[config.mk]
export PLATFORM = asap7
export DESIGN_NAME = exe_stage_mc
export DESIGN_NICKNAME = d
export VERILOG_FILES = /design/src/rtl/exe_stage_mc.sv
export SDC_FILE = /design/constraint.sdc
export NUM_CORES = 1
export LEC_CHECK = 0
export BUFFER_PORTS_ARGS = -buffer_cell BUFx2_ASAP7_75t_R
export CORE_MARGIN = 1
export CORE_UTILIZATION = 60
export CORNER = BC
export DETAILED_ROUTE_END_ITERATION = 16
export GPL_ROUTABILITY_DRIVEN = 0
export PLACE_DENSITY = 0.83
export SLEW_MARGIN = 5
export SYNTH_ARGS = -nofsm -noshare
export SYNTH_HDL_FRONTEND = slang
export SYNTH_SLANG_ARGS = --single-unit
[constraint.sdc]
# times in ps, capacitances in fF
create_clock -name clk -period 1465 [get_ports clk]
set_clock_uncertainty 20 [all_clocks]
set_input_delay 293 -clock clk [delete_from_list [all_inputs] [get_ports clk]]
set_output_delay 293 -clock clk [all_outputs]
set_load 2 [all_outputs]
[src/rtl/exe_stage_mc.sv]
// MIPS execute stage: operand forwarding, single-cycle ALU and a shift-add
// multiplier, with the result held in a valid/ready output register.
module exe_stage_mc #(
    parameter int WIDTH = 32
) (
    input  logic             clk,
    input  logic             rst_n,
    input  logic             flush,
    input  logic             in_valid,
    output logic             in_ready,
    input  logic [3:0]       exe_cmd,
    input  logic [WIDTH-1:0] val1,
    input  logic [WIDTH-1:0] val2,
    input  logic [WIDTH-1:0] mem_alu_result,
    input  logic [WIDTH-1:0] wb_result_wb,
    input  logic [1:0]       src1_decider,
    input  logic [1:0]       src2_decider,
    output logic             out_valid,
    input  logic             out_ready,
    output logic [WIDTH-1:0] alu_result,
    output logic             zero,
    output logic             busy
);
    localparam int SHW = $clog2(WIDTH);

    localparam logic [3:0] CMD_ADD = 4'b0000;
    localparam logic [3:0] CMD_SUB = 4'b0001;
    localparam logic [3:0] CMD_AND = 4'b0010;
    localparam logic [3:0] CMD_OR  = 4'b0011;
    localparam logic [3:0] CMD_NOR = 4'b0100;
    localparam logic [3:0] CMD_XOR = 4'b0101;
    localparam logic [3:0] CMD_SLL = 4'b0110;
    localparam logic [3:0] CMD_SRL = 4'b0111;
    localparam logic [3:0] CMD_SRA = 4'b1000;
    localparam logic [3:0] CMD_SLT = 4'b1001;
    localparam logic [3:0] CMD_MUL = 4'b1100;

    typedef enum logic {IDLE, MUL_BUSY} state_t;

    state_t           state_q, state_d;
    logic [WIDTH-1:0] mcand_q, mcand_d;
    logic [WIDTH-1:0] mplier_q, mplier_d;
    logic [WIDTH-1:0] acc_q, acc_d;
    logic [SHW-1:0]   cnt_q, cnt_d;
    logic [WIDTH-1:0] res_q, res_d;
    logic             zero_q, zero_d;
    logic             out_valid_q, out_valid_d;

    logic [WIDTH-1:0] src1, src2, alu_comb, acc_next;
    logic [SHW-1:0]   shamt;
    logic             accept;

    function automatic logic [WIDTH-1:0] fwd_sel(input logic [1:0] dec,
                                                 input logic [WIDTH-1:0] rf,
                                                 input logic [WIDTH-1:0] mem,
                                                 input logic [WIDTH-1:0] wb);
        case (dec)
            2'd0:    return rf;
            2'd1:    return mem;
            2'd2:    return wb;
            default: return '0;
        endcase
    endfunction

    assign src1  = fwd_sel(src1_decider, val1, mem_alu_result, wb_result_wb);
    assign src2  = fwd_sel(src2_decider, val2, mem_alu_result, wb_result_wb);
    assign shamt = src2[SHW-1:0];

    always_comb begin
        alu_comb = '0;
        case (exe_cmd)
            CMD_ADD: alu_comb = src1 + src2;
            CMD_SUB: alu_comb = src1 - src2;
            CMD_AND: alu_comb = src1 & src2;
            CMD_OR:  alu_comb = src1 | src2;
            CMD_NOR: alu_comb = ~(src1 | src2);
            CMD_XOR: alu_comb = src1 ^ src2;
            CMD_SLL: alu_comb = src1 << shamt;
            CMD_SRL: alu_comb = src1 >> shamt;
            CMD_SRA: alu_comb = $unsigned($signed(src1) >>> shamt);
            CMD_SLT: alu_comb = {{(WIDTH-1){1'b0}}, $signed(src1) < $signed(src2)};
            default: alu_comb = '0;
        endcase
    end

    // A held result blocks acceptance unless it is being retired this same edge.
    assign in_ready = (state_q == IDLE) && (!out_valid_q || out_ready);
    assign accept   = in_valid && in_ready && !flush;
    assign acc_next = acc_q + (mplier_q[0] ? mcand_q : '0);

    always_comb begin
        state_d     = state_q;
        mcand_d     = mcand_q;
        mplier_d    = mplier_q;
        acc_d       = acc_q;
        cnt_d       = cnt_q;
        res_d       = res_q;
        zero_d      = zero_q;
        out_valid_d = out_valid_q;
        if (flush) begin
            state_d     = IDLE;
            out_valid_d = 1'b0;
            cnt_d       = '0;
        end else begin
            case (state_q)
                IDLE: begin
                    if (accept) begin
                        if (exe_cmd == CMD_MUL) begin
                            state_d     = MUL_BUSY;
                            mcand_d     = src1;
                            mplier_d    = src2;
                            acc_d       = '0;
                            cnt_d       = '0;
                            out_valid_d = 1'b0;
                        end else begin
                            res_d       = alu_comb;
                            zero_d      = (alu_comb == '0);
                            out_valid_d = 1'b1;
                        end
                    end else if (out_valid_q && out_ready) begin
                        out_valid_d = 1'b0;
                    end
                end
                MUL_BUSY: begin
                    acc_d    = acc_next;
                    mcand_d  = mcand_q << 1;
                    mplier_d = mplier_q >> 1;
                    cnt_d    = cnt_q + SHW'(1);
                    // Last bit folds into the result directly, so it lands WIDTH cycles after accept.
                    if (cnt_q == SHW'(WIDTH-1)) begin
                        res_d       = acc_next;
                        zero_d      = (acc_next == '0);
                        out_valid_d = 1'b1;
                        state_d     = IDLE;
                        cnt_d       = '0;
                    end
                end
                default: state_d = IDLE;
            endcase
        end
    end

    always_ff @(posedge clk or negedge rst_n) begin
        if (!rst_n) begin
            state_q     <= IDLE;
            mcand_q     <= '0;
            mplier_q    <= '0;
            acc_q       <= '0;
            cnt_q       <= '0;
            res_q       <= '0;
            zero_q      <= 1'b1;
            out_valid_q <= 1'b0;
        end else begin
            state_q     <= state_d;
            mcand_q     <= mcand_d;
            mplier_q    <= mplier_d;
            acc_q       <= acc_d;
            cnt_q       <= cnt_d;
            res_q       <= res_d;
            zero_q      <= zero_d;
            out_valid_q <= out_valid_d;
        end
    end

    assign out_valid  = out_valid_q;
    assign alu_result = res_q;
    assign zero       = zero_q;
    assign busy       = (state_q == MUL_BUSY);

endmodule

==> reports/metrics.yaml, run 1 <==
clocking:
  cts_resized: 0
  postCtsSetupBuffers: 0
  path_clk_slew_ps: 11
  clk_path_buf_depth: 2
  clk_latency_ps: 74
  cts_num_sinks: 136
  hold_buffers: 0
  tritoncts: "done"
  numCtsBuffers: 17
  cts_max_level: 4
  cts_root_buf: "BUFx8"
global_routing:
  grt_max_degree: 119
  grt_pass1_wl_um: 16300
  first_global_vias: 27700
  grt_overflow: 0
  grt.total_usage_pct: 19.6
worst_setup_path:
  critPathLaunchType: "primary input"
  critPathRequiredTime_ps: 1495
  critPathKind: "primary input to flop"
  path_depth: 17
  cp.arrival_ps: 1015
  max_stage_delay_ps: 89
  r2r-end: "zero"
  crit_start: "src2_decider[1]"
  reg2reg_from: "mplier_q[0]"
  rrSetupSlack_ps: 826
  crit_chain: "BUFx2, INVx3, AND2x2, AOI22x1, BUFx3, INVx2, OA211x2, OA22x2, AO21x2, AOI221x1, OR5x1, AND5x1, AND3x1, AND5x2, AND5x2, AND4x1, AO32x2"
  cp-end-kind: "flop"
  crit_top_cell: "AND5x2"
  cp_max_fo: 72
  critical-path-slowest-cell: "INVx2"
  cp_top_family: "buffers and inverters"
  reg2reg_depth: 14
  cp_num_buf_inv: 4
min_path:
  min_path_type: "flop to flop"
  holdPathEnd: "alu_result[26]"
  whs_path_depth: 1
  worstHoldStart: "alu_result[26]"
power_and_ir_drop:
  clkPwrFrac_pct: 20.4
  p_int_mw: 0.537
  seq_power_share_pct: 21.4
  vdd_drop_max_mv: 1.13
  p_switching_mw: 0.422
  power_leakage_nw: 228
  comb_power_share_pct: 58.2
  switching_share_pct: 44.0
  power_density_nw_per_um2: 2680
floorplan:
  die_h_um: 26.0
  dieArea_um2: 674
  num_rows: 88
  io_pins: 177
  core_um2: 568
  initial_core_util_pct: 60.6
  fp.dieW_um: 26.0
routing:
  firstDrtPassIters: 5
  drt-total-wl_um: 11400
  drt-m2-wl_um: 2960
  viasPerCell: 10.1
  vias: 32700
  drtIter0Drc: 1278
  top_layer: "M6"
  wl_m4_um: 2420
  drc: 0
  wl_m3_um: 5210
  ant_nets: 0
  wl_per_cell_um: 3.50
place:
  dp_hpwl_um: 8820
  place.port_buffers: 176
  place_ws_ps: 451
flow_run:
  maxCapViolCount: 0
sta:
  final-max-slew-violation-count: 76
  fmax_mhz: 1020
  fin_crit_sh_pct: 67.2
  finalSetupViolCount: 0
  fin_crit_ps: 985
  setup_slack_ps: 480
  timing.slew.headroom_pct: -30.7
  fin_setup_tns_ps: 0
  whs_ps: 20.2
  tightestPinTransition_ps: 418
  finalHoldViolCount: 0
  rsz0062_at_grt: "no"
status:
  status: "complete, but fails checks"
  violations: "max-slew violations"
synthesis:
  yosys.area.top_type: "DFFASRHQNx1"
  ys_warn_count: 1
  syn_inst: 2977
  yosys.cell_types.count: 53
  synthArstFlopShare_pct: 100
  ys_seq_area_share_pct: 15.0
  synth_top_area_share_pct: 15.0
  synthTopCellsByArea: "DFFASRHQNx1 15%, AO21x1 9.0%, XNOR2x2 6.7%"
  syn-mean-instance-area_um2: 0.116
  syn_area_um2: 345
  synth-seq-cells: 136
  synthFlopType: "DFFASRHQNx1"
final_layout:
  layout_common_cells: "355 x AO21x1, 263 x AND2x2, 193 x NAND2x1, 178 x INVx1, 176 x BUFx2"
  seqCellArea_um2: 51.6
  final_common_cell: "AO21x1"
  synthToLayoutAreaGrowth_pct: 3.69
  diodes: 0
  nNetsFinal: 3207
  layout-drive-gt1-share_pct: 39.9
  utilization_pct: 62.9
  fillCellCount: 2983
  multiInputGateArea_um2: 265
-- power by group through the flow --
stage / Clock (mW) / Combinational, mW / Sequential, mW
2_1_floorplan: 0 / 0.485 / 0.184
4_1_cts: 0.195 / 0.542 / 0.204
3_5_place_dp: 0 / 0.541 / 0.206
3_3_place_gp: 0 / 0.536 / 0.205
6_report: 0.196 / 0.558 / 0.205
5_1_grt: 0.202 / 0.567 / 0.207
-- worst max-delay path by stage --
stage,slack [ps],to
6_report,480,zero
5_1_grt,472,zero
3_3_place_gp,463,zero
4_1_cts,516,zero
2_1_floorplan,708,zero
3_5_place_dp,451,zero
-- cell families (layout without fill, tap and decap cells) --
family | count (synthesis) | after routing | synth area share (%)
compound gates | 1121 | 1121 | 38.7
simple gates | 1041 | 1041 | 27.8
buf+inv | 442 | 406 | 8.12
xor+xnor | 165 | 165 | 7.69
flops | 136 | 136 | 15.0
fa+ha+maj | 71 | 71 | 2.75
other cells | 1 | 136 | 0.0127
-- cell type report --
type	count	share of cell area [%]
Clock inverter	11	0.351
Timing Repair Buffer	191	4.01
Tap cell	176	1.44
Tie cell	136	1.66
Multi-Input combinational cell	2398	74.2
Inverter	184	2.29
Sequential cell	136	14.4
Clock buffer	20	1.64
-- synth_stat cells (78+ instances only) --
cell type / count
AO21x1: 355
AND2x2: 263
BUFx2: 222
NAND2x1: 193
INVx1: 180
OA211x2: 171
XNOR2x2: 144
OA21x2: 139
DFFASRHQNx1: 136
OR3x1: 126
AND3x1: 121
OR2x2: 86
NOR2x1: 85
AO221x1: 78
-- flip-flops by register name, summed over array words and instances (netlist names) --
signal      count
cnt_q           5
zero            1
out_valid       1
mcand_q        32
busy            1
mplier_q       32
alu_result     32
acc_q          32
-- through the flow --
step / cell area, µm² / power, mW / instances
5_1_grt: 357 / 0.976 / 3252
3_3_place_gp: 350 / 0.741 / 3221
2_1_floorplan: 351 / 0.669 / 3112
4_1_cts: 357 / 0.942 / 3252
6_report: 357 / 0.959 / 3252
3_5_place_dp: 350 / 0.748 / 3221
-- layer usage --
layer	global-route usage, %	vias to the layer above
M4	10.6	683
M7	0	-
M3	37.9	4045
M1	-	11000
M5	7.71	32
M2	40.2	16900
M6	0	0
Power figures use the tool's default switching activity.
==> inputs of run 2 (changes only) <==
Clock period 1465 ps to 987 ps, I/O delays scaled along.
==> run 2 against run 1 <==
  * The flow now finishes without violations
  * Global-route usage is 0.22 points lower
  * Largest cell class unchanged
  * Core utilization is 0.37 points higher
  * Non-clock buffer count is 5 higher
  * Design area is 0.59% higher
  * Flip-flop and latch count stayed put
  * Sequential share of layout area is 0.084 points lower
  * Combinational power is 47% higher
  * Critical endpoint unchanged
  * Critical path depth is 1 lower
  * Final cell count is 0.18% higher
==> reports/metrics.yaml, run 2 (same netlist as run 1, synthesis figures left out) <==
floorplan:
  dieArea_um2: 674  # unchanged
  core_um2: 568  # unchanged
  initial_core_util_pct: 60.6  # unchanged
  die_h_um: 26.0  # unchanged
  io_pins: 177  # unchanged
  num_rows: 88  # unchanged
  fp.dieW_um: 26.0  # unchanged
global_routing:
  grt.total_usage_pct: 19.4  # -0.22 points
  grt_overflow: 0  # unchanged
  first_global_vias: 27400  # -1.3%
  grt_max_degree: 93  # -22%
  grt_pass1_wl_um: 16200  # -0.68%
worst_setup_path:
  cp_max_fo: 71  # -1.4%
  critPathRequiredTime_ps: 1012  # -483 ps
  reg2reg_depth: 13  # -1
  r2r-end: "zero"
  critPathLaunchType: "primary input"
  reg2reg_from: "mplier_q[0]"
  cp-end-kind: "flop"
  critPathKind: "primary input to flop"
  cp.arrival_ps: 802  # -213 ps
  rrSetupSlack_ps: 383  # -443 ps
clocking:
  cts_num_sinks: 136  # unchanged
  path_clk_slew_ps: 11  # about the same
  clk_latency_ps: 68  # -6 ps
  cts_resized: 0  # unchanged
  cts_max_level: 4  # unchanged
  hold_buffers: 0  # unchanged
  cts_root_buf: "BUFx8"
  numCtsBuffers: 17  # unchanged
  tritoncts: "done"
  postCtsSetupBuffers: 0  # unchanged
  clk_path_buf_depth: 2  # unchanged
final_layout:
  diodes: 0  # unchanged
  final_common_cell: "AO21x1"
  utilization_pct: 63.2  # +0.37 points
  layout-drive-gt1-share_pct: 40.0  # +0.12 points
  design_area_um2: 359  # +0.59%
  synthToLayoutAreaGrowth_pct: 4.30
  layout_common_cells: "355 x AO21x1, 263 x AND2x2, 193 x NAND2x1, 178 x INVx1, 175 x BUFx2"
  nNetsFinal: 3212  # +0.16%
place:
  place_ws_ps: 168  # -284 ps
  placed_cell_area_um2: 351  # +0.16%
  dp_hpwl_um: 8850  # +0.25%
  place.port_buffers: 176  # unchanged
sta:
  finalSetupViolCount: 0  # unchanged
  finalHoldViolCount: 0  # unchanged
  fmax_mhz: 1290
  fin_crit_sh_pct: 78.7
  setup_slack_ps: 210  # -270 ps
  fin_setup_tns_ps: 0  # unchanged
  tightestPinTransition_ps: 257  # -161 ps
  timing.slew.headroom_pct: 19.7  # +50 points
  rsz0062_at_grt: "no"
  final-max-slew-violation-count: 0  # -100%
  fin_crit_ps: 777
routing:
  drtIter0Drc: 1344  # +5.2%
  wl_per_cell_um: 3.46  # -1.2%
  drt-m2-wl_um: 2950  # -0.47%
  ant_nets: 0  # unchanged
  wl_m4_um: 2390  # -1.2%
  firstDrtPassIters: 5  # unchanged
  wl_m3_um: 5220  # +0.25%
  top_layer: "M7"
  vias: 32400  # -0.88%
  drt-total-wl_um: 11300  # -1.0%
  drc: 0  # unchanged
  viasPerCell: 9.96  # -1.1%
min_path:
  min_path_type: "flop to flop"
  worstHoldStart: "alu_result[23]"
  whs_path_depth: 1  # unchanged
  holdPathEnd: "alu_result[23]"
power_and_ir_drop:
  finalPower_mw: 1.43  # +49%
  vdd_drop_max_mv: 1.72  # +53%
  power_leakage_nw: 229  # +0.37%
  power_density_nw_per_um2: 3970  # +48%
status:
  status: "finished, final reports clean"
flow_run:
  maxCapViolCount: 0  # unchanged
run 2: power breakdown:
part | internal [mW] | switching [mW] | leakage [nW]
Clock | 0.180 | 0.120 | 6.98
Combinational | 0.380 | 0.440 | 207
Sequential | 0.234 | 0.0734 | 15.0
Total | 0.794 | 0.634 | 229
run 2: cell type report:
class | instances | area [µm²]
multi-input cells | 2398 | 265
fillers | 2981 | 209
flip-flops and latches | 136 | 51.6
repair buffers | 196 | 14.9
inverters | 184 | 8.18
tie cells | 136 | 5.95
clock buffers | 19 | 5.72
well taps | 176 | 5.13
clock inverters | 13 | 2.93
run 2: stage by stage:
stage,std cells,hold slack [ps]
2_1_floorplan,3112,18.0
3_3_place_gp,3226,19.5
3_5_place_dp,3226,19.7
4_1_cts,3258,19.9
5_1_grt,3258,20.9
6_report,3258,19.7
run 2: metal layers:
metal | GRT usage, % | up-vias
M1 | - | 11000
M2 | 39.7 | 16800
M3 | 38.1 | 3950
M4 | 10.7 | 626
M5 | 6.60 | 49
M6 | 0.0741 | 4
M7 | 0.0747 | -
run 2: worst max path at each step:
stage | from | endpoint | slack, ps | depth (start not counted)
3_5_place_dp | src2_decider[1] | zero | 168 | 16
5_1_grt | src2_decider[1] | zero | 207 | 16
6_report | src2_decider[1] | zero | 210 | 16
4_1_cts | src2_decider[1] | zero | 233 | 16
3_3_place_gp | src2_decider[1] | zero | 178 | 16
2_1_floorplan | src2_decider[1] | zero | 326 | 21
run 2: critical path, cell delays in order:
cell and delay [ps]:
BUFx2 37, INVx3 51, AND2x2 73, AOI22x1 25, BUFx3 51, AND2x2 56, AO222x2 44, OR3x1 24
OA211x2 30, AOI211x1 17, AND5x1 33, AND5x1 34, AND5x2 31, AND5x2 26, AND4x1 21, AO32x2 20
==> inputs of run 3 (changes only) <==
Settings changed: CORE_UTILIZATION 60 to 57.
Clock period 987 ps to 650 ps, I/O delays scaled along.
==> run 3 against run 2 <==
  * Routed wire length up 3.5%
  * Register-to-register slack worse by 280 ps
  * Design area up 1.6%
  * Clock power up 52%
  * Flip-flop and latch count unchanged
  * Worst setup slack worse by 150 ps
  * First-iteration DRC count down 5.2%
  * Sequential power up 51%
  * Via count up 2.8%
  * Clock-buffer cell count down 1
  * Critical endpoint unchanged
==> reports/metrics.yaml, run 3 (same netlist as run 1, synthesis figures left out) <==
worst_setup_path:
  reg2reg_from: "mplier_q[0]"
  critPathRequiredTime_ps: 677  # -335 ps
  cp-end-kind: "flop"
  cp.arrival_ps: 619  # -182 ps
  critical-path-slowest-cell: "OA211x2"
  crit_chain: "BUFx2, INVx3, AND2x2, AOI22x1, INVx2, BUFx6f, OA211x2, AO21x2, AO22x1, AOI221x1, OA211x2, AND5x1, AND5x1, AND5x2, AND5x2, AND4x1, AO32x2"
  cp_num_buf_inv: 4  # +1
  r2r-end: "alu_result[30]"
  reg2reg_depth: 16  # +3
  cp_top_family: "compound AO/OA/AOI/OAI gates"
  critPathLaunchType: "primary input"
  critPathKind: "primary input to flop"
  path_depth: 17  # +1
  rrSetupSlack_ps: 104  # -279 ps
  endpoint: "zero"
  max_stage_delay_ps: 44  # -29 ps
  cp_max_fo: 44  # -38%
  crit_start: "src2_decider[1]"
global_routing:
  grt_max_degree: 127  # +37%
  grt_pass1_wl_um: 16600  # +2.7%
  first_global_vias: 27900  # +2.1%
  grt_overflow: 0  # unchanged
  grt.total_usage_pct: 19.0  # -0.38 points
floorplan:
  io_pins: 177  # unchanged
  dieArea_um2: 707  # +4.8%
  fp.dieW_um: 26.6  # +2.4%
  die_h_um: 26.6  # +2.4%
  core_um2: 596  # +4.8%
  num_rows: 90  # +2.3%
  initial_core_util_pct: 57.8  # -2.8 points
power_and_ir_drop:
  vdd_drop_max_mv: 2.50  # +45%
  power_leakage_nw: 234  # +2.2%
  p_int_mw: 1.21  # +52%
  comb_power_share_pct: 57.9  # +0.5 points
  clkPwrFrac_pct: 20.8  # -0.2 points
  seq_power_share_pct: 21.2  # -0.3 points
  switching_share_pct: 44.8  # +0.43 points
  power_density_nw_per_um2: 5990  # +51%
  p_switching_mw: 0.981  # +55%
final_layout:
  layout_common_cells: "355 x AO21x1, 263 x AND2x2, 193 x NAND2x1, 178 x INVx1, 175 x BUFx2"
  synthToLayoutAreaGrowth_pct: 6.00
  diodes: 0  # unchanged
  fillCellCount: 2957  # -0.81%
  nNetsFinal: 3263  # +1.6%
  utilization_pct: 61.3  # -1.9 points
  layout-drive-gt1-share_pct: 41.0  # +0.98 points
  final_common_cell: "AO21x1"
clocking:
  numCtsBuffers: 17  # unchanged
  clk_latency_ps: 68  # about the same
  clk_path_buf_depth: 2  # unchanged
  postCtsSetupBuffers: 0  # unchanged
  cts_root_buf: "BUFx8"
  hold_buffers: 0  # unchanged
  path_clk_slew_ps: 11  # about the same
  cts_num_sinks: 136  # unchanged
  tritoncts: "done"
  cts_max_level: 4  # unchanged
  cts_resized: 0  # unchanged
routing:
  viasPerCell: 10.1  # +1.1%
  drt-total-wl_um: 11700  # +3.5%
  drtIter0Drc: 1274  # -5.2%
  firstDrtPassIters: 6  # +1
  vias: 33300  # +2.8%
  ant_nets: 0  # unchanged
  drc: 0  # unchanged
  wl_per_cell_um: 3.52  # +1.8%
sta:
  fin_setup_tns_ps: 0  # unchanged
  rsz0062_at_grt: "no"
  fin_crit_sh_pct: 91.0
  timing.slew.headroom_pct: 34.6  # +15 points
  fmax_mhz: 1690
  final-max-slew-violation-count: 0  # unchanged
  whs_ps: 20.1  # +0.455 ps
  fin_crit_ps: 592
  finalSetupViolCount: 0  # unchanged
  finalHoldViolCount: 0  # unchanged
  tightestPinTransition_ps: 209  # -47.5 ps
place:
  dp_hpwl_um: 9310  # +5.3%
  place.port_buffers: 176  # unchanged
min_path:
  min_path_type: "flop to flop"
flow_run:
  maxCapViolCount: 0  # unchanged
status:
  status: "finished, final reports clean"
## run 3: cell count changes in the layout (fill, tap and decap cells not counted)
| cell | delta |
|---|---|
| BUFx16f | +2 |
| BUFx3 | +42 |
| BUFx6f | +7 |
| BUFx8 | -1 |
| CKINVDCx6p67 | +1 |
| CKINVDCx8 | +1 |
| INVx4 | -1 |
## run 3: per-stage QoR
stage | worst slack, ps | area, µm² | instances | power [mW]
2_1_floorplan | 44.7 | 351 | 3112 | 1.51
3_3_place_gp | 32.0 | 356 | 3279 | 1.68
3_5_place_dp | 23.5 | 356 | 3281 | 1.70
4_1_cts | 96.4 | 365 | 3313 | 2.16
5_1_grt | 72.3 | 365 | 3313 | 2.23
6_report | 58.2 | 365 | 3313 | 2.19
## run 3: worst min path at each step
| stage | start | endpoint | slack [ps] | cells past startpoint |
|---|---|---|---|---|
| floorplan | alu_result[0] | alu_result[0] | 18 | 1 |
| global placement | alu_result[16] | alu_result[16] | 20 | 1 |
| detailed placement | alu_result[21] | alu_result[21] | 20 | 1 |
| CTS | alu_result[21] | alu_result[21] | 20 | 1 |
| global route | alu_result[18] | alu_result[18] | 21 | 1 |
| finish | alu_result[20] | alu_result[20] | 20 | 1 |
## run 3: worst register-to-register path, stage delays in order, from the launching register on
cell and delay [ps]:
DFFASRHQNx1 89, OR3x1 49, FAx1 28, INVx1 20
AO21x1 18, AO221x1 24, AO32x1 30, AOI21x1 20
AOI211x1 32, OR4x1 42, AO32x1 24, OA211x2 32
OA211x2 29, OR4x1 32, NAND2x1 18, OAI21x1 14
OA21x2 20
## run 3: layout make-up
class / count / area [µm²] / share of cell area [%]
sequential: 136 / 51.6 / 14.1
inverter: 184 / 8.18 / 2.24
tie: 136 / 5.95 / 1.63
clock inverter: 14 / 3.51 / 0.962
timing repair buffer: 247 / 20.2 / 5.54
tap: 180 / 5.25 / 1.44
multi-input combinational: 2398 / 265 / 72.6
clock buffer: 18 / 5.54 / 1.52
## run 3: power groups by stage
stage / sequential, mW / combinational (mW) / clock, mW
after floorplan: 0.415 / 1.09 / 0
after global placement: 0.465 / 1.22 / 0
after detailed placement: 0.468 / 1.23 / 0
after CTS: 0.463 / 1.24 / 0.462
after global routing: 0.470 / 1.29 / 0.470
final: 0.465 / 1.27 / 0.456
## run 3: metal layers
| metal | wire, µm | track usage (%) | up-vias | part of all wire [%] |
|---|---|---|---|---|
| M1 | - | - | 11100 | - |
| M2 | 3070 | 39.2 | 17000 | 26 |
| M3 | 5260 | 36.4 | 4397 | 45 |
| M4 | 2540 | 10.7 | 703 | 22 |
| M5 | 741 | 7.03 | 64 | 6.4 |
| M6 | 60 | 0.309 | 2 | 0.51 |
| M7 | 0 | 0 | - | 0 |
